==> src/rtl/harness_pkg.sv <==
// harness_pkg: shared dump FSM states and UART framing constants for the filter test harness
package harness_pkg;
  typedef enum logic [1:0] {IDLE, FETCH, SEND, DONE} dump_state_e;
  localparam int FRAME_BITS       = 10;
  localparam int BYTES_PER_WORD   = 4;
  localparam int CLKS_PER_BIT_DEF = 434;
endpackage

==> src/rtl/uart_tx_byte.sv <==
// uart_tx_byte: 8N1 serializer, one byte per load, each bit held CLKS_PER_BIT cycles
// ports: load_i/byte_i start a frame (a load always restarts, so back-to-back loads on
//        frame_done_o give gapless frames); tx_o idles high; frame_done_o is high on the
//        final cycle of the stop bit
module uart_tx_byte
  import harness_pkg::*;
#(
  parameter int CLKS_PER_BIT = CLKS_PER_BIT_DEF
) (
  input  logic       clk,
  input  logic       rst,
  input  logic       load_i,
  input  logic [7:0] byte_i,
  output logic       tx_o,
  output logic       frame_done_o
);
  localparam int CW = $clog2(CLKS_PER_BIT);
  logic [CW-1:0] cnt_q;
  logic [3:0] bit_q;
  logic [8:0] sh_q;
  logic act_q, tx_q, bit_end;
  assign bit_end = cnt_q == CW'(CLKS_PER_BIT - 1);
  assign frame_done_o = act_q && bit_end && bit_q == 4'(FRAME_BITS - 1);
  assign tx_o = tx_q;
  // sh_q carries the data bits plus the stop bit, so the stop bit simply shifts out last
  always_ff @(posedge clk) begin
    if (rst) begin
      act_q <= 1'b0;
      tx_q  <= 1'b1;
      cnt_q <= '0;
      bit_q <= '0;
      sh_q  <= '1;
    end else if (load_i) begin
      act_q <= 1'b1;
      tx_q  <= 1'b0;
      cnt_q <= '0;
      bit_q <= '0;
      sh_q  <= {1'b1, byte_i};
    end else if (act_q) begin
      cnt_q <= bit_end ? '0 : cnt_q + 1'b1;
      if (frame_done_o) begin
        act_q <= 1'b0;
        tx_q  <= 1'b1;
      end else if (bit_end) begin
        bit_q <= bit_q + 4'd1;
        tx_q  <= sh_q[0];
        sh_q  <= {1'b1, sh_q[8:1]};
      end
    end
  end
endmodule

==> src/rtl/result_uart_dump.sv <==
// result_uart_dump: walks result RAM 0..DEPTH-1 and streams each word MSB byte first over 8N1 UART
// ports: start requests a dump (ignored while busy); ram_addr/ram_rden/ram_q read the RAM
//        with RD_LAT cycles latency; tx is the serial pin (idle high); busy spans the dump;
//        done pulses for one cycle after the last stop bit
module result_uart_dump
  import harness_pkg::*;
#(
  parameter int ADDR_W       = 8,
  parameter int DATA_W       = 32,
  parameter int DEPTH        = 256,
  parameter int CLKS_PER_BIT = CLKS_PER_BIT_DEF,
  parameter int RD_LAT       = 2
) (
  input  logic              clk,
  input  logic              rst,
  input  logic              start,
  output logic [ADDR_W-1:0] ram_addr,
  output logic              ram_rden,
  input  logic [DATA_W-1:0] ram_q,
  output logic              tx,
  output logic              busy,
  output logic              done
);
  dump_state_e state_q;
  logic [1:0] lat_q, byte_q;
  logic [DATA_W-1:0] word_q;
  logic [ADDR_W-1:0] addr_q;
  logic rden_q, busy_q, done_q;
  logic fetch_last, last_byte, frame_done, load;
  logic [7:0] load_byte;
  assign fetch_last = state_q == FETCH && lat_q == 2'(RD_LAT);
  assign last_byte  = byte_q == 2'(BYTES_PER_WORD - 1);
  // the first byte bypasses word_q so its start bit lands on the first SEND cycle
  assign load      = fetch_last || (state_q == SEND && frame_done && !last_byte);
  assign load_byte = fetch_last ? ram_q[DATA_W-1 -: 8] : word_q[DATA_W-9 -: 8];
  assign ram_addr  = addr_q;
  assign ram_rden  = rden_q;
  assign busy      = busy_q;
  assign done      = done_q;
  uart_tx_byte #(.CLKS_PER_BIT(CLKS_PER_BIT)) u_tx (
    .clk         (clk),
    .rst         (rst),
    .load_i      (load),
    .byte_i      (load_byte),
    .tx_o        (tx),
    .frame_done_o(frame_done)
  );
  always_ff @(posedge clk) begin
    if (rst) begin
      state_q <= IDLE;
      lat_q   <= '0;
      byte_q  <= '0;
      word_q  <= '0;
      addr_q  <= '0;
      rden_q  <= 1'b0;
      busy_q  <= 1'b0;
      done_q  <= 1'b0;
    end else begin
      done_q <= 1'b0;
      if (load) word_q <= fetch_last ? ram_q : word_q << 8;
      case (state_q)
        IDLE: if (start) begin
          state_q <= FETCH;
          lat_q   <= '0;
          addr_q  <= '0;
          rden_q  <= 1'b1;
          busy_q  <= 1'b1;
        end
        FETCH: begin
          lat_q <= lat_q + 2'd1;
          if (fetch_last) begin
            state_q <= SEND;
            byte_q  <= '0;
            rden_q  <= 1'b0;
          end
        end
        SEND: if (frame_done) begin
          if (!last_byte) byte_q <= byte_q + 2'd1;
          else if (addr_q == ADDR_W'(DEPTH - 1)) begin
            state_q <= DONE;
            busy_q  <= 1'b0;
            done_q  <= 1'b1;
          end else begin
            state_q <= FETCH;
            lat_q   <= '0;
            addr_q  <= addr_q + 1'b1;
            rden_q  <= 1'b1;
          end
        end
        DONE: begin
          state_q <= IDLE;
          addr_q  <= '0;
        end
        default: state_q <= IDLE;
      endcase
    end
  end
endmodule

==> config.mk <==
export PLATFORM = ihp-sg13g2
export DESIGN_NAME = result_uart_dump
export DESIGN_NICKNAME = d
export VERILOG_FILES = /design/src/rtl/harness_pkg.sv /design/src/rtl/uart_tx_byte.sv /design/src/rtl/result_uart_dump.sv
export SDC_FILE = /design/constraint.sdc
export NUM_CORES = 1
export LEC_CHECK = 0
export BUFFER_PORTS_ARGS = -buffer_cell sg13g2_buf_1
export CAP_MARGIN = 20
export CORE_UTILIZATION = 49
export DETAILED_ROUTE_END_ITERATION = 16
export PLACE_DENSITY = 0.7
export SLEW_MARGIN = 15
export SYNTH_ARGS = -nofsm -noshare
export SYNTH_HDL_FRONTEND = slang
export SYNTH_HIERARCHICAL = 1
export SYNTH_SLANG_ARGS = --single-unit
==> constraint.sdc <==
create_clock -name clk -period 3.1 [get_ports clk]
set_input_delay 0.465 -clock clk [delete_from_list [all_inputs] [get_ports clk]]
set_output_delay 0.465 -clock clk [all_outputs]
set_load 0.05 [all_outputs]
After elaboration in Yosys (flattened, before gate mapping)
Cells that the tools add are included.
W data, S select, Z words.
- output and inout port bits: 12
- bits of input ports: 35
- bits in registers: 64
- equal/unequal tests: 16
- $add $sub $neg: 5
- reduce and logical (&&, ||, !) cells: 26
- bitwise logic cells: 3
- mux-type cells: 45
- operator list (operator ; count):
    $mux W8 ; 9
    $mux W2 ; 12
    $mux W24 ; 1
    $pmux W8 S3 ; 1
    $mux W1 ; 16
    $reduce_and A5 Y1 ; 3
    $ne A2 B2 Y1 const B ; 6
    $add A9 B1 Y9 const B ; 1
    $eq A9 B9 Y1 const B ; 1
    $mux W9 ; 1
    $reduce_bool A3 Y1 ; 3
    $add A8 B1 Y8 const B ; 1
    $eq A2 B2 Y1 const B ; 4
    $eq A8 B8 Y1 const B ; 1
    $pmux W2 S4 ; 1
    $reduce_and A4 Y1 ; 2
    $reduce_bool A2 Y1 ; 4
    $pmux W2 S3 ; 1
    $reduce_and A3 Y1 ; 2
    $reduce_and A6 Y1 ; 1
    $logic_and A1 B1 Y1 ; 5
    $add A2 B1 Y2 const B ; 2
    $add A4 B1 Y4 const B ; 1
    $eq A4 B4 Y1 const B ; 1
    other kinds (12) ; 15

Longest topological paths before layout
Gate-level depths: netlist of run 1.
- depth after elaboration: 8
- mapped depth: 13
- mapped depth without buffers: 10

Modules after synthesis
The synthesis of run 1 kept the hierarchy.
- modules (own cells, without submodules) (module ; cells an instance ; times used ; area each (µm²)):
    result_uart_dump ; 238 ; 1 ; 4170.9
    uart_tx_byte ; 142 ; 1 ; 2307.9

Worst setup path before layout of run 1
No wires, ideal clock.
- path kind: register to register
- start point: reg u_tx.cnt_q[4]
- end point: reg u_tx.sh_q[1]
- period minus slack after synthesis: 1.690 ns
- slack: 1.410 ns
- stages on the path, launching flop included: 13
- arrival: 1.550 ns
- path through: dfrbpq_1 > and2_1 > nand4_1 > buf_4 > nor3_1 > and2_2 > a21oi_2 > inv_8 > buf_16 > buf_1 > or2_1 > nor2_1 > a221oi_1
- word-level cells in the longest chain between the ends: 8
- elaborated cells between the ends (all ways): 11
- ends and longest elaborated chain (what ; line ; RTL):
    from (decl) ; uart_tx_byte.sv:18 ; logic [CW-1:0] cnt_q;
    from (signal assigned) ; uart_tx_byte.sv:40 ; cnt_q <= bit_end ? '0 : cnt_q + 1'b1;
    $eq A9 B9 Y1 * ; uart_tx_byte.sv:22 ; assign bit_end = cnt_q == CW'(CLKS_PER_BIT - 1);
    $logic_and A1 B1 Y1 * (2 in series) ; uart_tx_byte.sv:23 ; assign frame_done_o = act_q && bit_end && bit_q == 4'(FRAME_BITS - 1);
    named net frame_done ; result_uart_dump.sv:29 ; logic fetch_last, last_byte, frame_done, load;
    $logic_and A1 B1 Y1 * (2 in series) ; result_uart_dump.sv:34 ; assign load = fetch_last || (state_q == SEND && frame_done && !last_byte);
    $logic_or A1 B1 Y1 * ; result_uart_dump.sv:34 ;
    named net load ; result_uart_dump.sv:29 ;
    $ne A2 B1 Y1 (no source line) / $reduce_bool A2 Y1 (equally long branches) ; - ;
    $reduce_and A3 Y1 (no source line) ; - ;
    to (signal assigned) ; uart_tx_byte.sv:38 ; sh_q <= {1'b1, byte_i};
    to (signal assigned) ; uart_tx_byte.sv:47 ; sh_q <= {1'b1, sh_q[8:1]};
    to (decl) ; uart_tx_byte.sv:20 ; logic [8:0] sh_q;
The timed path passes the listed nets; every way through them passes the cells marked *.
A chain may end at the register's enable or synchronous reset.

Final worst setup path of run 1
- start point: reg u_tx.cnt_q[4]
- end point: reg u_tx.sh_q[5]
- word-level cells in the longest chain between the ends: 8
- elaborated cells between the ends (all ways): 11
- ends and longest elaborated chain (what ; line):
    $eq A9 B9 Y1 * ; uart_tx_byte.sv:22
    $logic_and A1 B1 Y1 * (2 in series) ; uart_tx_byte.sv:23
    named net frame_done ; result_uart_dump.sv:29
    $logic_and A1 B1 Y1 (2 in series) ; result_uart_dump.sv:34
    $logic_or A1 B1 Y1 ; result_uart_dump.sv:34
    $ne A2 B1 Y1 (no source line) / $reduce_bool A2 Y1 (equally long branches) ; -
    $reduce_and A3 Y1 (no source line) ; -
Marked as above.

==> results of run 1 <==
[cells in the mapped netlist (all sizes together), types with 3 or more instances]
master   n
a21o     5
a21oi   13
a221oi  12
a22oi   10
and2     7
and3     3
and4     3
buf     23
dfrbpq  64
inv      9
mux2    27
nand2   20
nand2b   7
nand3   10
nor2    76
nor2b   14
nor3    23
nor4     8
o21ai   18
or2     11
xnor2    3
xor2     6
[worst paths after layout]
| path | endpoint | cells past startpoint | startpoint | slack, ns |
|---|---|---|---|---|
| max reg2reg | u_tx/sh_q[5] | 11 | u_tx/cnt_q[4] | 0.89 |
| min | word_q[1] | 2 | word_q[1] | 0.30 |
| min reg2reg | word_q[1] | 2 | word_q[1] | 0.30 |
| max | u_tx/sh_q[5] | 11 | u_tx/cnt_q[4] | 0.89 |
[logic make-up after synthesis]
| group | share of synthesized area |
|---|---|
| AOI/OAI and AO/OA | 0.0977 |
| DFF | 0.484 |
| and+or+nand+nor | 0.261 |
| other | 0.00224 |
| muxes | 0.0756 |
| buffers and inverters | 0.0597 |
| xor gates and xnor gates | 0.0202 |
[placed cells by master, fill, tap and decap left out, types with 5 or more instances in the layout]
| cell type | instances |
|---|---|
| sg13g2_tiehi | 64 |
| sg13g2_mux2_1 | 27 |
| sg13g2_xor2_1 | 6 |
| sg13g2_o21ai_1 | 18 |
| sg13g2_nand3_1 | 10 |
| sg13g2_inv_1 | 8 |
| sg13g2_a21oi_1 | 12 |
| sg13g2_nand2b_1 | 7 |
| sg13g2_buf_1 | 75 |
| sg13g2_buf_8 | 16 |
| sg13g2_nor2_1 | 67 |
| sg13g2_nor3_1 | 14 |
| sg13g2_and2_1 | 6 |
| sg13g2_nor3_2 | 9 |
| sg13g2_nor4_1 | 8 |
| sg13g2_or2_1 | 11 |
| sg13g2_nand2_1 | 19 |
| sg13g2_nor2b_1 | 13 |
| sg13g2_a22oi_1 | 10 |
| sg13g2_a21o_1 | 5 |
| sg13g2_a221oi_1 | 12 |
| sg13g2_nor2_2 | 9 |
| sg13g2_dfrbpq_1 | 64 |
[final cells by class]
| class | count | share of cell area |
|---|---|---|
| inverters | 9 | 0.00818 |
| clock buffers | 17 | 0.0520 |
| multi-input cells | 281 | 0.390 |
| tie cells | 64 | 0.0616 |
| flip-flops and latches | 64 | 0.416 |
| repair buffers | 75 | 0.0722 |
[critical path, stage by stage (launching register included)]
cell	delay (ns)
sg13g2_dfrbpq_1	0.21
sg13g2_and2_1	0.12
sg13g2_nand4_1	0.30
sg13g2_nor3_1	0.32
sg13g2_and2_2	0.19
sg13g2_a21oi_2	0.11
sg13g2_inv_8	0.05
sg13g2_buf_1	0.13
sg13g2_buf_1	0.18
sg13g2_buf_1	0.23
sg13g2_nor2b_1	0.15
sg13g2_a221oi_1	0.08
[layer usage]
metal	share of wire	GRT usage	wire length [µm]
Metal2	0.55	0.170	5610
Metal5	0	0	0
Metal3	0.43	0.105	4420
Metal4	0.020	0	206
[power breakdown]
| part | switching, µW | total, µW | internal (µW) |
|---|---|---|---|
| sequential | 4.01 | 1120 | 1110 |
| clock | 220 | 608 | 388 |
| combinational | 39.5 | 62.3 | 22.8 |
| total | 263 | 1790 | 1520 |
[registers in the layout, indices dropped and copies added, names as in the netlist]
signal and count:
word_q 24, u_tx/cnt_q 9, ram_addr 8, u_tx/sh_q 8, u_tx/bit_q 4, byte_q 2
lat_q 2, state_q 2, busy 1, done 1, ram_rden 1, u_tx/act_q 1
u_tx/tx_o 1
[metrics by stage]
| step | util | power (µW) | setup slack, ns |
|---|---|---|---|
| 6_report | 0.580 | 1790 | 0.894 |
| 5_1_grt | 0.580 | 1840 | 0.676 |
| 4_1_cts | 0.580 | 1800 | 0.874 |
| 3_5_place_dp | 0.550 | 1190 | 0.898 |
| 3_3_place_gp | 0.550 | 1190 | 0.983 |
| 2_1_floorplan | - | 1170 | 1.41 |
==> summary.log, run 1 <==
[timing] setup repair after global routing missed its margin no
[timing] Max transition margin 0.813
[final_layout] final std cells w/o fill 510
[global_routing] number of global-route vias before repair 2964
[synth] mean area per synthesized cell 17.1 µm²
[synth] post-synth top area share 0.484
[final_layout] multi-input combinational cell area 2940 µm²
[synth] Cell Area, Synth 6480 µm²
[pwr] maximum VDD drop 0.00293 V
[pwr] total power density per cell area 237 nW/µm²
[floorplan] overall die height 150 µm
[clocking] clock root buffer sg13g2_buf_4
[final_layout] # diodes 0
[worst_setup_path] maximum net fanout on the critical path 8
[floorplan] initial core utilization 0.498
[synth] count of warnings emitted by yosys 4
[global_routing] pin count of the biggest net entering global routing 17
[synth] Top FF cell, synth sg13g2_dfrbpq_1
[worst_setup_path] kind of capture point of the worst setup path register
[route] count of antenna-violating nets left after detailed routing 0
[clocking] number of buffers inserted by hold repair at cts 0
[clocking] count of cells resized by post-cts repair 0
[global_routing] global route total overflow 0
[final_layout] net count of the finished layout 547
[clocking] Num CTS Buffers 17
[timing] Total Neg Setup Slack 0 ns
[status] failing checks max-fanout violations
[status] status complete, but fails checks
[placed_design] standard cell area after detailed placement 7150 µm²
[floorplan] Die X 150 µm
[final_layout] Seq. cell area 3140 µm²
[route] routed wirelength normalized by instance count 20.1 µm
[synth] sequential cell area fraction in the yosys report 0.484
[global_routing] wire length of the first global-routing pass 17100 µm
[timing] fin. max-slew vios 0
[clocking] clock latency of the later-clocked register in the worst-skew pair 0.33 ns
[worst_setup_path] required time of the critical path 3.29 ns
[placed_design] gpl congestion 0.515
[final_layout] Layout Area Growth over Synthesis 16.4%
[timing] pins over their fanout limit 1
[flow_run] max-capacitance violation count 0
[placed_design] number of port buffers 46
[timing] post-layout min period 2.21 ns
[floorplan] area of the core 13000 µm²
[route] Pre-antenna DRT Iters 4
[final_layout] finished layout cell area 7540 µm²
[timing] setup-violating endpoint count in the final report 0
[clocking] total clock sinks 64
[floorplan] floorplan die area 22500 µm²
[synth] Seq cells post-synth 64
[route] final WL 10200 µm
[worst_setup_path] kind of critical path reg2reg
[floorplan] standard-cell row count 30
[worst_setup_path] critical path launch point type register
[timing] period utilisation layout 0.712
[synth] Area contributors post-synth sg13g2_dfrbpq_1 48%, sg13g2_mux2_1 7.6%, sg13g2_nor2_1 7.5%
[worst_setup_path] arrival time at the worst endpoint 2.40 ns
[placed_design] post-detailed-placement half-perimeter wirelength 8010 µm
[timing] maximum clock frequency 0.453 GHz
[clocking] H-tree Lvls 4
[route] vias 2847
[placed_design] total instance count after detailed placement 493
[final_layout] share of layout cells above drive strength 1 0.0784
[timing] Clock Skew 0.00346 ns
[global_routing] antenna violations before repair 0
[synth] synthesized netlist cell count 380
[route] via density per instance 5.58
[synth] cell type contributing the most total cell area after synthesis sg13g2_dfrbpq_1
[min_path] path category of the worst min-delay check reg2reg
[route] number of remaining DRC errors 0
[timing] Worst Max-Slew Pin Slew 0.470 ns
[clocking] clock tree from TritonCTS built
[synth] post-synthesis cell type count 39
[route] Iter 0 DRT Violations 199
[timing] worst hold slack across all endpoints 0.305 ns
[clocking] number of buffers added for setup after CTS 0
[timing] Hold Fails Final Rpt 0
[floorplan] count of pins on the block boundary 47
[final_layout] filler cell count in the final layout 730
[global_routing] GRT Util Overall 0.0670
[clocking] Clk pin slew, worst setup/hold paths 0.03 ns
[pwr] cell leakage power 0.370 µW
[clocking] clock tree buffer depth 2
[floorplan] tap cells 0
Note: power is estimated with default switching activity, not from simulation.
==> inputs of run 2 (changes only) <==
--- a/config.mk
+++ b/config.mk
@@ -5,11 +5,12 @@
 export SDC_FILE = /design/constraint.sdc
 export NUM_CORES = 1
 export LEC_CHECK = 0
+export ABC_AREA = 1
 export BUFFER_PORTS_ARGS = -buffer_cell sg13g2_buf_1
 export CAP_MARGIN = 20
 export CORE_UTILIZATION = 49
 export DETAILED_ROUTE_END_ITERATION = 16
-export PLACE_DENSITY = 0.7
+export PLACE_DENSITY = 0.71
 export SLEW_MARGIN = 15
 export SYNTH_ARGS = -nofsm -noshare
 export SYNTH_HDL_FRONTEND = slang
==> constraint.sdc (replaced) <==
create_clock -name clk -period 2.3 [get_ports clk]
set_input_delay 0.345 -clock clk [delete_from_list [all_inputs] [get_ports clk]]
set_output_delay 0.345 -clock clk [all_outputs]
set_load 0.05 [all_outputs]
==> run 2 against run 1 <==
Compared with the run above:
- the run still ends with max-fanout violations unresolved
- count of clock-buffer cells in the layout did not move
- combinational power rose to 8.0 times the previous value
- cell count rose by 6.5%
- sequential power rose by 48%
- register-to-register slack got worse by 0.50 ns
- sequential share of layout area rose by 0.85 points
- critical path depth rose by 2
- hold slack got worse by 0.097 ns
- area after synthesis fell by 4.8%
- maximum frequency rose by 16%
- setup slack got worse by 0.50 ns
- largest cell class unchanged
==> summary.log, run 2 <==
[global_routing] pin count of the biggest net entering global routing 17 [unchanged]
[timing] Clock Skew 0.00411 ns [was 0.00346 ns]
[min_path] Worst Hold Launch ram_q[0] [was word_q[1]]
[pwr] sw power 690 µW [was 263 µW]
[worst_setup_path] register-to-register setup slack 0.40 ns [was 0.89 ns]
[timing] Total Neg Setup Slack 0 ns [unchanged]
[final_layout] net count of the finished layout 580 [was 547]
[worst_setup_path] Worst Setup SP u_tx/act_q [was u_tx/cnt_q[4]]
[timing] fin. max-slew vios 0 [unchanged]
[synth] Cell Area, Synth 6170 µm² [was 6480 µm²]
[pwr] power share of the combinational group 0.168 [was 0.035]
[clocking] H-tree Lvls 4 [unchanged]
[timing] maximum clock frequency 0.526 GHz [was 0.453 GHz]
[floorplan] area of the core 12300 µm² [was 13000 µm²]
[worst_setup_path] Register-to-Register Path Depth 13 [was 11]
[synth] synthesized netlist cell count 405 [was 380]
[min_path] path category of the worst min-delay check in2reg [was reg2reg]
[global_routing] wire length of the first global-routing pass 17600 µm [was 17100 µm]
[floorplan] overall die height 147 µm [was 150 µm]
[status] failing checks max-fanout violations [unchanged]
[worst_setup_path] critical path launch point type register [unchanged]
[synth] Seq cells post-synth 64 [unchanged]
[floorplan] standard-cell row count 29 [was 30]
[synth] cell type contributing the most total cell area after synthesis sg13g2_dfrbpq_1 [unchanged]
[status] status complete, but fails checks [unchanged]
[timing] Worst Max-Slew Pin Slew 0.269 ns [was 0.470 ns]
[clocking] number of buffers added for setup after CTS 0 [unchanged]
[route] via density per instance 5.32 [was 5.58]
[route] Iter 0 DRT Violations 206 [was 199]
[final_layout] finished layout cell area 7390 µm² [was 7540 µm²]
[final_layout] # diodes 0 [unchanged]
[worst_setup_path] kind of capture point of the worst setup path register [unchanged]
[pwr] total power density per cell area 403 nW/µm² [was 237 nW/µm²]
[worst_setup_path] reg-to-reg critical path endpoint word_q[18] [was u_tx/sh_q[5]]
[route] count of antenna-violating nets left after detailed routing 0 [unchanged]
[clocking] number of buffers inserted by hold repair at cts 0 [unchanged]
[route] number of remaining DRC errors 0 [unchanged]
[floorplan] floorplan die area 21700 µm² [was 22500 µm²]
[route] routed wirelength normalized by instance count 19.3 µm [was 20.1 µm]
[global_routing] GRT Util Overall 0.0706 [was 0.0670]
[final_layout] share of layout cells above drive strength 1 0.0884 [was 0.0784]
[floorplan] initial core utilization 0.503 [was 0.498]
[placed_design] Post-Place Worst Slack 0.417 ns [was 0.898 ns]
[timing] post-layout min period 1.90 ns [was 2.21 ns]
[synth] Area contributors post-synth sg13g2_dfrbpq_1 51%, sg13g2_a21oi_1 8.4%, sg13g2_nand2_1 5.3% [was sg13g2_dfrbpq_1 48%, sg13g2_mux2_1 7.6%, sg13g2_nor2_1 7.5%]
[clocking] clock tree buffer depth 2 [unchanged]
[final_layout] final std cells w/o fill 543 [was 510]
[placed_design] post-detailed-placement half-perimeter wirelength 8310 µm [was 8010 µm]
[final_layout] most common cell after layout, fill and taps aside sg13g2_buf_1 [unchanged]
[timing] setup repair after global routing missed its margin no [unchanged]
[worst_setup_path] maximum net fanout on the critical path 8 [unchanged]
[route] vias 2890 [was 2847]
[clocking] count of cells resized by post-cts repair 0 [unchanged]
[route] final WL 10500 µm [was 10200 µm]
[timing] worst hold slack across all endpoints 0.207 ns [was 0.305 ns]
[route] Pre-antenna DRT Iters 5 [was 4]
[clocking] clock root buffer sg13g2_buf_4 [unchanged]
[pwr] part of the power in registers 0.557 [was 0.625]
[global_routing] antenna violations before repair 0 [unchanged]
[global_routing] global route total overflow 0 [unchanged]
[min_path] worst hold path endpoint word_q[0] [was word_q[1]]
[clocking] Num CTS Buffers 17 [unchanged]
[placed_design] standard cell area after detailed placement 7000 µm² [was 7150 µm²]
[synth] post-synth top area share 0.508 [was 0.484]
[min_path] Cells on Worst Hold Path 3 [was 2]
[clocking] total clock sinks 64 [unchanged]
[floorplan] count of pins on the block boundary 47 [unchanged]
[placed_design] total instance count after detailed placement 526 [was 493]
[pwr] switching fraction of total power 0.232 [was 0.148]
[final_layout] Layout Area Growth over Synthesis 19.8% [was 16.4%]
[synth] Top FF cell, synth sg13g2_dfrbpq_1 [unchanged]
[pwr] power share of the clock group 0.275 [was 0.340]
[worst_setup_path] kind of critical path reg2reg [unchanged]
[clocking] clock tree from TritonCTS built [unchanged]
[final_layout] highest-count cells in the layout ignoring fill and taps 71 x sg13g2_buf_1, 64 x sg13g2_dfrbpq_1, 64 x sg13g2_tiehi [was 75 x sg13g2_buf_1, 67 x sg13g2_nor2_1, 64 x sg13g2_dfrbpq_1, 64 x sg13g2_tiehi, 27 x sg13g2_mux2_1]
[floorplan] tap cells 0 [unchanged]
[synth] count of warnings emitted by yosys 4 [unchanged]
[synth] sequential cell area fraction in the yosys report 0.508 [was 0.484]
[timing] setup slack of the critical path after layout 0.397 ns [was 0.894 ns]
[final_layout] flip-flop count of the largest register, all copies and words added 24 [unchanged]
[timing] Max transition margin 0.893 [was 0.813]
[pwr] internal power of the cells 2290 µW [was 1520 µW]
[placed_design] number of port buffers 46 [unchanged]
[worst_setup_path] required time of the critical path 2.50 ns [was 3.29 ns]
[final_layout] largest registers word_q (24), u_tx/cnt_q (9) [unchanged]
[clocking] clock latency of the later-clocked register in the worst-skew pair 0.33 ns [about the same]
[timing] Hold Fails Final Rpt 0 [unchanged]
[pwr] maximum VDD drop 0.00522 V [was 0.00293 V]
[final_layout] Most flops, register word_q [unchanged]
[clocking] Clk pin slew, worst setup/hold paths 0.03 ns [about the same]
[synth] mean area per synthesized cell 15.2 µm² [was 17.1 µm²]
[synth] post-synthesis cell type count 29 [was 39]
[synth] leading post-synthesis cells by instance count 64 x sg13g2_dfrbpq_1, 57 x sg13g2_a21oi_1, 45 x sg13g2_nand2_1, 37 x sg13g2_inv_1, 37 x sg13g2_nor2_1 [was 67 x sg13g2_nor2_1, 64 x sg13g2_dfrbpq_1, 27 x sg13g2_mux2_1, 19 x sg13g2_nand2_1, 18 x sg13g2_o21ai_1]
[global_routing] number of global-route vias before repair 3002 [was 2964]
[flow_run] max-capacitance violation count 0 [unchanged]
[worst_setup_path] critical register-to-register path startpoint u_tx/act_q [was u_tx/cnt_q[4]]
[floorplan] Die X 147 µm [was 150 µm]
[worst_setup_path] arrival time at the worst endpoint 2.10 ns [was 2.40 ns]
[timing] period utilisation layout 0.827 [was 0.712]
[synth] cell with the most instances after synthesis sg13g2_dfrbpq_1 [was sg13g2_nor2_1]
[placed_design] gpl congestion 0.522 [was 0.515]
[timing] pins over their fanout limit 1 [unchanged]
[timing] setup-violating endpoint count in the final report 0 [unchanged]
[pwr] cell leakage power 0.336 µW [was 0.370 µW]
## run 2: cell types whose count changed after synthesis, moves of 7 or more
cell / change
sg13g2_nor3_2: -8
sg13g2_nand2_1: +26
sg13g2_nand2_2: +9
sg13g2_nor4_1: -7
sg13g2_a221oi_1: -12
sg13g2_a21oi_1: +45
sg13g2_or2_1: -11
sg13g2_nor2_1: -30
sg13g2_mux2_1: -17
sg13g2_nor2b_1: +15
sg13g2_nand3_1: +15
sg13g2_inv_1: +29
## run 2: power groups by stage
stage | combinational (µW) | sequential (µW) | clock (µW)
after floorplan | 304 | 1750 | 0
after global placement | 492 | 1670 | 0
after detailed placement | 499 | 1670 | 0
after CTS | 502 | 1660 | 843
after global routing | 559 | 1670 | 890
final | 501 | 1660 | 821
## run 2: cells by family (layout without fill, tap and decap cells)
group / Yosys count / after routing / synth area share
simple gates: 174 / 174 / 0.241
compound gates: 94 / 94 / 0.143
flops: 64 / 64 / 0.508
buf+inv: 58 / 134 / 0.0682
mux: 10 / 10 / 0.0294
xor+xnor: 3 / 3 / 0.00706
other cells: 2 / 64 / 0.00235
## run 2: worst max path at each step
stage                   endpoint  cells past startpoint
finish                word_q[18]                     13
global route         ram_addr[5]                     15
CTS                   word_q[18]                     13
detailed placement    word_q[18]                     13
global placement      word_q[17]                     13
floorplan           u_tx/sh_q[0]                     13
## run 2: layout make-up
| cell class | count | area (µm²) |
|---|---|---|
| fill | 680 | 4870 |
| sequential | 64 | 3140 |
| multi-input combinational | 281 | 2600 |
| timing repair buffer | 72 | 524 |
| tie | 64 | 464 |
| clock buffer | 17 | 392 |
| inverter | 45 | 274 |
## run 2: metal layers
layer | track usage | wire length [µm] | vias up
Metal5 | 0 | 0 | -
Metal3 | 0.109 | 4430 | 36
Metal2 | 0.182 | 5940 | 1252
Metal4 | 0 | 95 | 0
Metal1 | - | - | 1602
## run 2: worst max-delay path, cell delays in order, from the launching register on
cell and delay (ns):
sg13g2_dfrbpq_1 0.25, sg13g2_nand2_2 0.09, sg13g2_nor2_2 0.09, sg13g2_inv_1 0.04
sg13g2_nor3_1 0.22, sg13g2_nand2_1 0.13, sg13g2_inv_1 0.07, sg13g2_nand3_1 0.13
sg13g2_nand2_2 0.10, sg13g2_buf_1 0.18, sg13g2_buf_1 0.17, sg13g2_buf_1 0.15
sg13g2_o21ai_1 0.08, sg13g2_a21oi_1 0.08
## run 2: stage by stage
step	total power (µW)	util
6_report	2980	0.603
5_1_grt	3120	0.603
4_1_cts	3000	0.603
3_5_place_dp	2170	0.571
3_3_place_gp	2160	0.571
2_1_floorplan	2050	-
==> inputs of run 3 (changes only) <==
--- a/config.mk
+++ b/config.mk
@@ -10,7 +10,7 @@
 export CAP_MARGIN = 20
 export CORE_UTILIZATION = 49
 export DETAILED_ROUTE_END_ITERATION = 16
-export PLACE_DENSITY = 0.71
+export PLACE_DENSITY = 0.74
 export SLEW_MARGIN = 15
 export SYNTH_ARGS = -nofsm -noshare
 export SYNTH_HDL_FRONTEND = slang
==> constraint.sdc (replaced) <==
create_clock -name clk -period 1.59 [get_ports clk]
set_input_delay 0.2385 -clock clk [delete_from_list [all_inputs] [get_ports clk]]
set_output_delay 0.2385 -clock clk [all_outputs]
set_load 0.05 [all_outputs]
==> run 3 against run 2 <==
Compared with the run above:
- the run still ends with max-fanout violations unresolved
- die area unchanged
- count of clock-buffer cells in the layout did not move
- clock power up 46%
- critical path type unchanged
- via count up 4.9%
- setup slack got worse by 0.31 ns
- core utilization up 2.0 points
- first-iteration DRC count shrank 17%
- highest routed layer is now Metal5
- register-to-register slack worse by 0.31 ns
- critical path depth grew 2
- maximum frequency grew 27%
==> summary.log, run 3 (synthesized netlist as in run 2, its figures left out) <==
[status] status complete, but fails checks [unchanged]
[status] failing checks max-fanout violations [unchanged]
[timing] Worst Max-Slew Pin Slew 0.222 ns [was 0.269 ns]
[clocking] clock root buffer sg13g2_buf_4 [unchanged]
[floorplan] overall die height 147 µm [unchanged]
[worst_setup_path] largest delay contributor family on the critical path simple AND/OR/NAND/NOR gates [unchanged]
[worst_setup_path] Cell Chain, Critical Path nand2_2, nor2_2, inv_2, nor3_2, nand2_2, inv_2, inv_2, o21ai_1, nand2_2, nor2_2, buf_2, inv_4, nor2_2, buf_1, nor2_1 [was nand2_2, nor2_2, inv_1, nor3_1, nand2_1, inv_1, nand3_1, nand2_2, buf_1, buf_1, buf_1, o21ai_1, a21oi_1]
[pwr] cell leakage power 0.323 µW [was 0.336 µW]
[timing] pins over their fanout limit 1 [unchanged]
[pwr] total power density per cell area 575 nW/µm² [was 403 nW/µm²]
[clocking] Clk pin slew, worst setup/hold paths 0.03 ns [about the same]
[worst_setup_path] required time of the critical path 1.80 ns [was 2.50 ns]
[global_routing] pin count of the biggest net entering global routing 17 [unchanged]
[clocking] total clock sinks 64 [unchanged]
[timing] post-layout min period 1.50 ns [was 1.90 ns]
[global_routing] number of global-route vias before repair 3036 [was 3002]
[placed_design] post-detailed-placement half-perimeter wirelength 8320 µm [was 8310 µm]
[floorplan] standard-cell row count 29 [unchanged]
[timing] setup-violating endpoint count in the final report 0 [unchanged]
[global_routing] GRT Util Overall 0.0708 [was 0.0706]
[floorplan] floorplan die area 21700 µm² [unchanged]
[clocking] clock tree buffer depth 2 [unchanged]
[worst_setup_path] kind of capture point of the worst setup path register [unchanged]
[placed_design] number of port buffers 46 [unchanged]
[worst_setup_path] Slowest cell on crit path sg13g2_dfrbpq_2 [was sg13g2_dfrbpq_1]
[final_layout] Layout Area Growth over Synthesis 23.8% [was 19.8%]
[final_layout] share of layout cells above drive strength 1 0.116 [was 0.0884]
[floorplan] tap cells 0 [unchanged]
[route] routed wirelength normalized by instance count 18.9 µm [was 19.3 µm]
[route] final WL 10700 µm [was 10500 µm]
[worst_setup_path] Worst Setup SP u_tx/act_q [unchanged]
[clocking] Num CTS Buffers 17 [unchanged]
[final_layout] # diodes 0 [unchanged]
[clocking] clock latency of the later-clocked register in the worst-skew pair 0.32 ns [was 0.33 ns]
[floorplan] count of pins on the block boundary 47 [unchanged]
[timing] setup slack of the critical path after layout 0.0912 ns [was 0.397 ns]
[global_routing] wire length of the first global-routing pass 17600 µm [about the same]
[placed_design] Post-Place Worst Slack 0.0242 ns [was 0.417 ns]
[timing] Clock Skew 0.00397 ns [was 0.00411 ns]
[timing] Total Neg Setup Slack 0 ns [unchanged]
[timing] fin. max-slew vios 0 [unchanged]
[final_layout] flip-flop count of the largest register, all copies and words added 24 [unchanged]
[floorplan] initial core utilization 0.503 [unchanged]
[clocking] H-tree Lvls 4 [unchanged]
[route] Iter 0 DRT Violations 172 [was 206]
[final_layout] net count of the finished layout 605 [was 580]
[min_path] path category of the worst min-delay check in2reg [unchanged]
[floorplan] Die X 147 µm [unchanged]
[route] count of antenna-violating nets left after detailed routing 0 [unchanged]
[route] via density per instance 5.34 [was 5.32]
[final_layout] Most flops, register word_q [unchanged]
[min_path] Worst Hold Launch ram_q[2] [was ram_q[0]]
[final_layout] largest registers word_q (24), u_tx/cnt_q (9) [unchanged]
[worst_setup_path] critical path launch point type register [unchanged]
[flow_run] max-capacitance violation count 0 [unchanged]
[clocking] number of buffers inserted by hold repair at cts 0 [unchanged]
[worst_setup_path] arrival time at the worst endpoint 1.71 ns [was 2.10 ns]
[worst_setup_path] critical register-to-register path startpoint u_tx/act_q [unchanged]
[worst_setup_path] kind of critical path reg2reg [unchanged]
[worst_setup_path] sum of buffers and inverters on the critical path 6 [was 5]
[global_routing] antenna violations before repair 0 [unchanged]
[floorplan] area of the core 12300 µm² [unchanged]
[pwr] Total Power Consumption 4390 µW [was 2980 µW]
[route] vias 3031 [was 2890]
[route] Pre-antenna DRT Iters 4 [was 5]
[timing] Max transition margin 0.911 [was 0.893]
[final_layout] highest-count cells in the layout ignoring fill and taps 93 x sg13g2_buf_1, 64 x sg13g2_tiehi, 58 x sg13g2_dfrbpq_1 [was 71 x sg13g2_buf_1, 64 x sg13g2_dfrbpq_1, 64 x sg13g2_tiehi]
[worst_setup_path] maximum net fanout on the critical path 5 [was 8]
[placed_design] gpl congestion 0.517 [was 0.522]
[final_layout] most common cell after layout, fill and taps aside sg13g2_buf_1 [unchanged]
[timing] Hold Fails Final Rpt 0 [unchanged]
[worst_setup_path] largest stage delay on the critical path 0.19 ns [was 0.25 ns]
[global_routing] global route total overflow 0 [unchanged]
[timing] period utilisation layout 0.943 [was 0.827]
[route] number of remaining DRC errors 0 [unchanged]
[timing] maximum clock frequency 0.667 GHz [was 0.526 GHz]
[pwr] maximum VDD drop 0.00832 V [was 0.00522 V]
[clocking] clock tree from TritonCTS built [unchanged]
[run 3: cell count changes in the layout (fill, tap and decap cells not counted), sizes merged]
cell / previous run / this run
buf: 89 / 114
[run 3: timing repair]
action / CTS / global route
endpoints found under the setup margin: 4 / 53
cloned: 0 / 0
gates resized for setup: 0 / 15
hold endpoints to repair: 0 / 0
setup buffers: 2 / 16
pin swaps: 1 / 9
[run 3: metrics by stage]
step,std cells,hold slack (ns),utilization,instance area (µm²)
floorplan,467,0.268,-,6620
finish,568,0.106,0.623,7640
detailed placement,533,0.286,0.577,7070
global placement,533,0.285,0.577,7070
global route,568,0.0970,0.623,7640
CTS,552,0.0907,0.610,7480
[run 3: cell type report]
cell class / instances / area, µm²
fill: 662 / 4620
sequential: 64 / 3150
multi-input combinational: 281 / 2620
timing repair buffer: 97 / 731
tie: 64 / 464
clock buffer: 17 / 392
inverter: 45 / 281
[run 3: routing by layer]
| metal | GRT usage | up-vias | wire, µm |
|---|---|---|---|
| Metal3 | 0.105 | 52 | 4440 |
| Metal4 | 0 | 2 | 216 |
| Metal1 | - | 1664 | - |
| Metal5 | 0 | - | 5 |
| Metal2 | 0.188 | 1313 | 6090 |
[run 3: final timing paths]
| kind | to | slack (ns) | cells past startpoint |
|---|---|---|---|
| hold reg to reg | ram_rden | 0.29 | 2 |
| setup reg to reg | state_q[1] | 0.09 | 15 |
| setup / recovery | state_q[1] | 0.09 | 15 |
| hold / removal | word_q[2] | 0.11 | 3 |
[run 3: worst register-to-register path, delay by kind of cell (launching register included)]
kind	cells	stage delay, ns
AND/OR/NAND/NOR	8	0.72
buffers and inverters	6	0.35
flip-flops	1	0.19
AO/OA/AOI/OAI	1	0.13
[run 3: report_power, final]
group          internal [µW]  total (µW)  switching [µW]
registers               2330        2400            70.5
clock network            755        1200             443
logic                    272         794             522
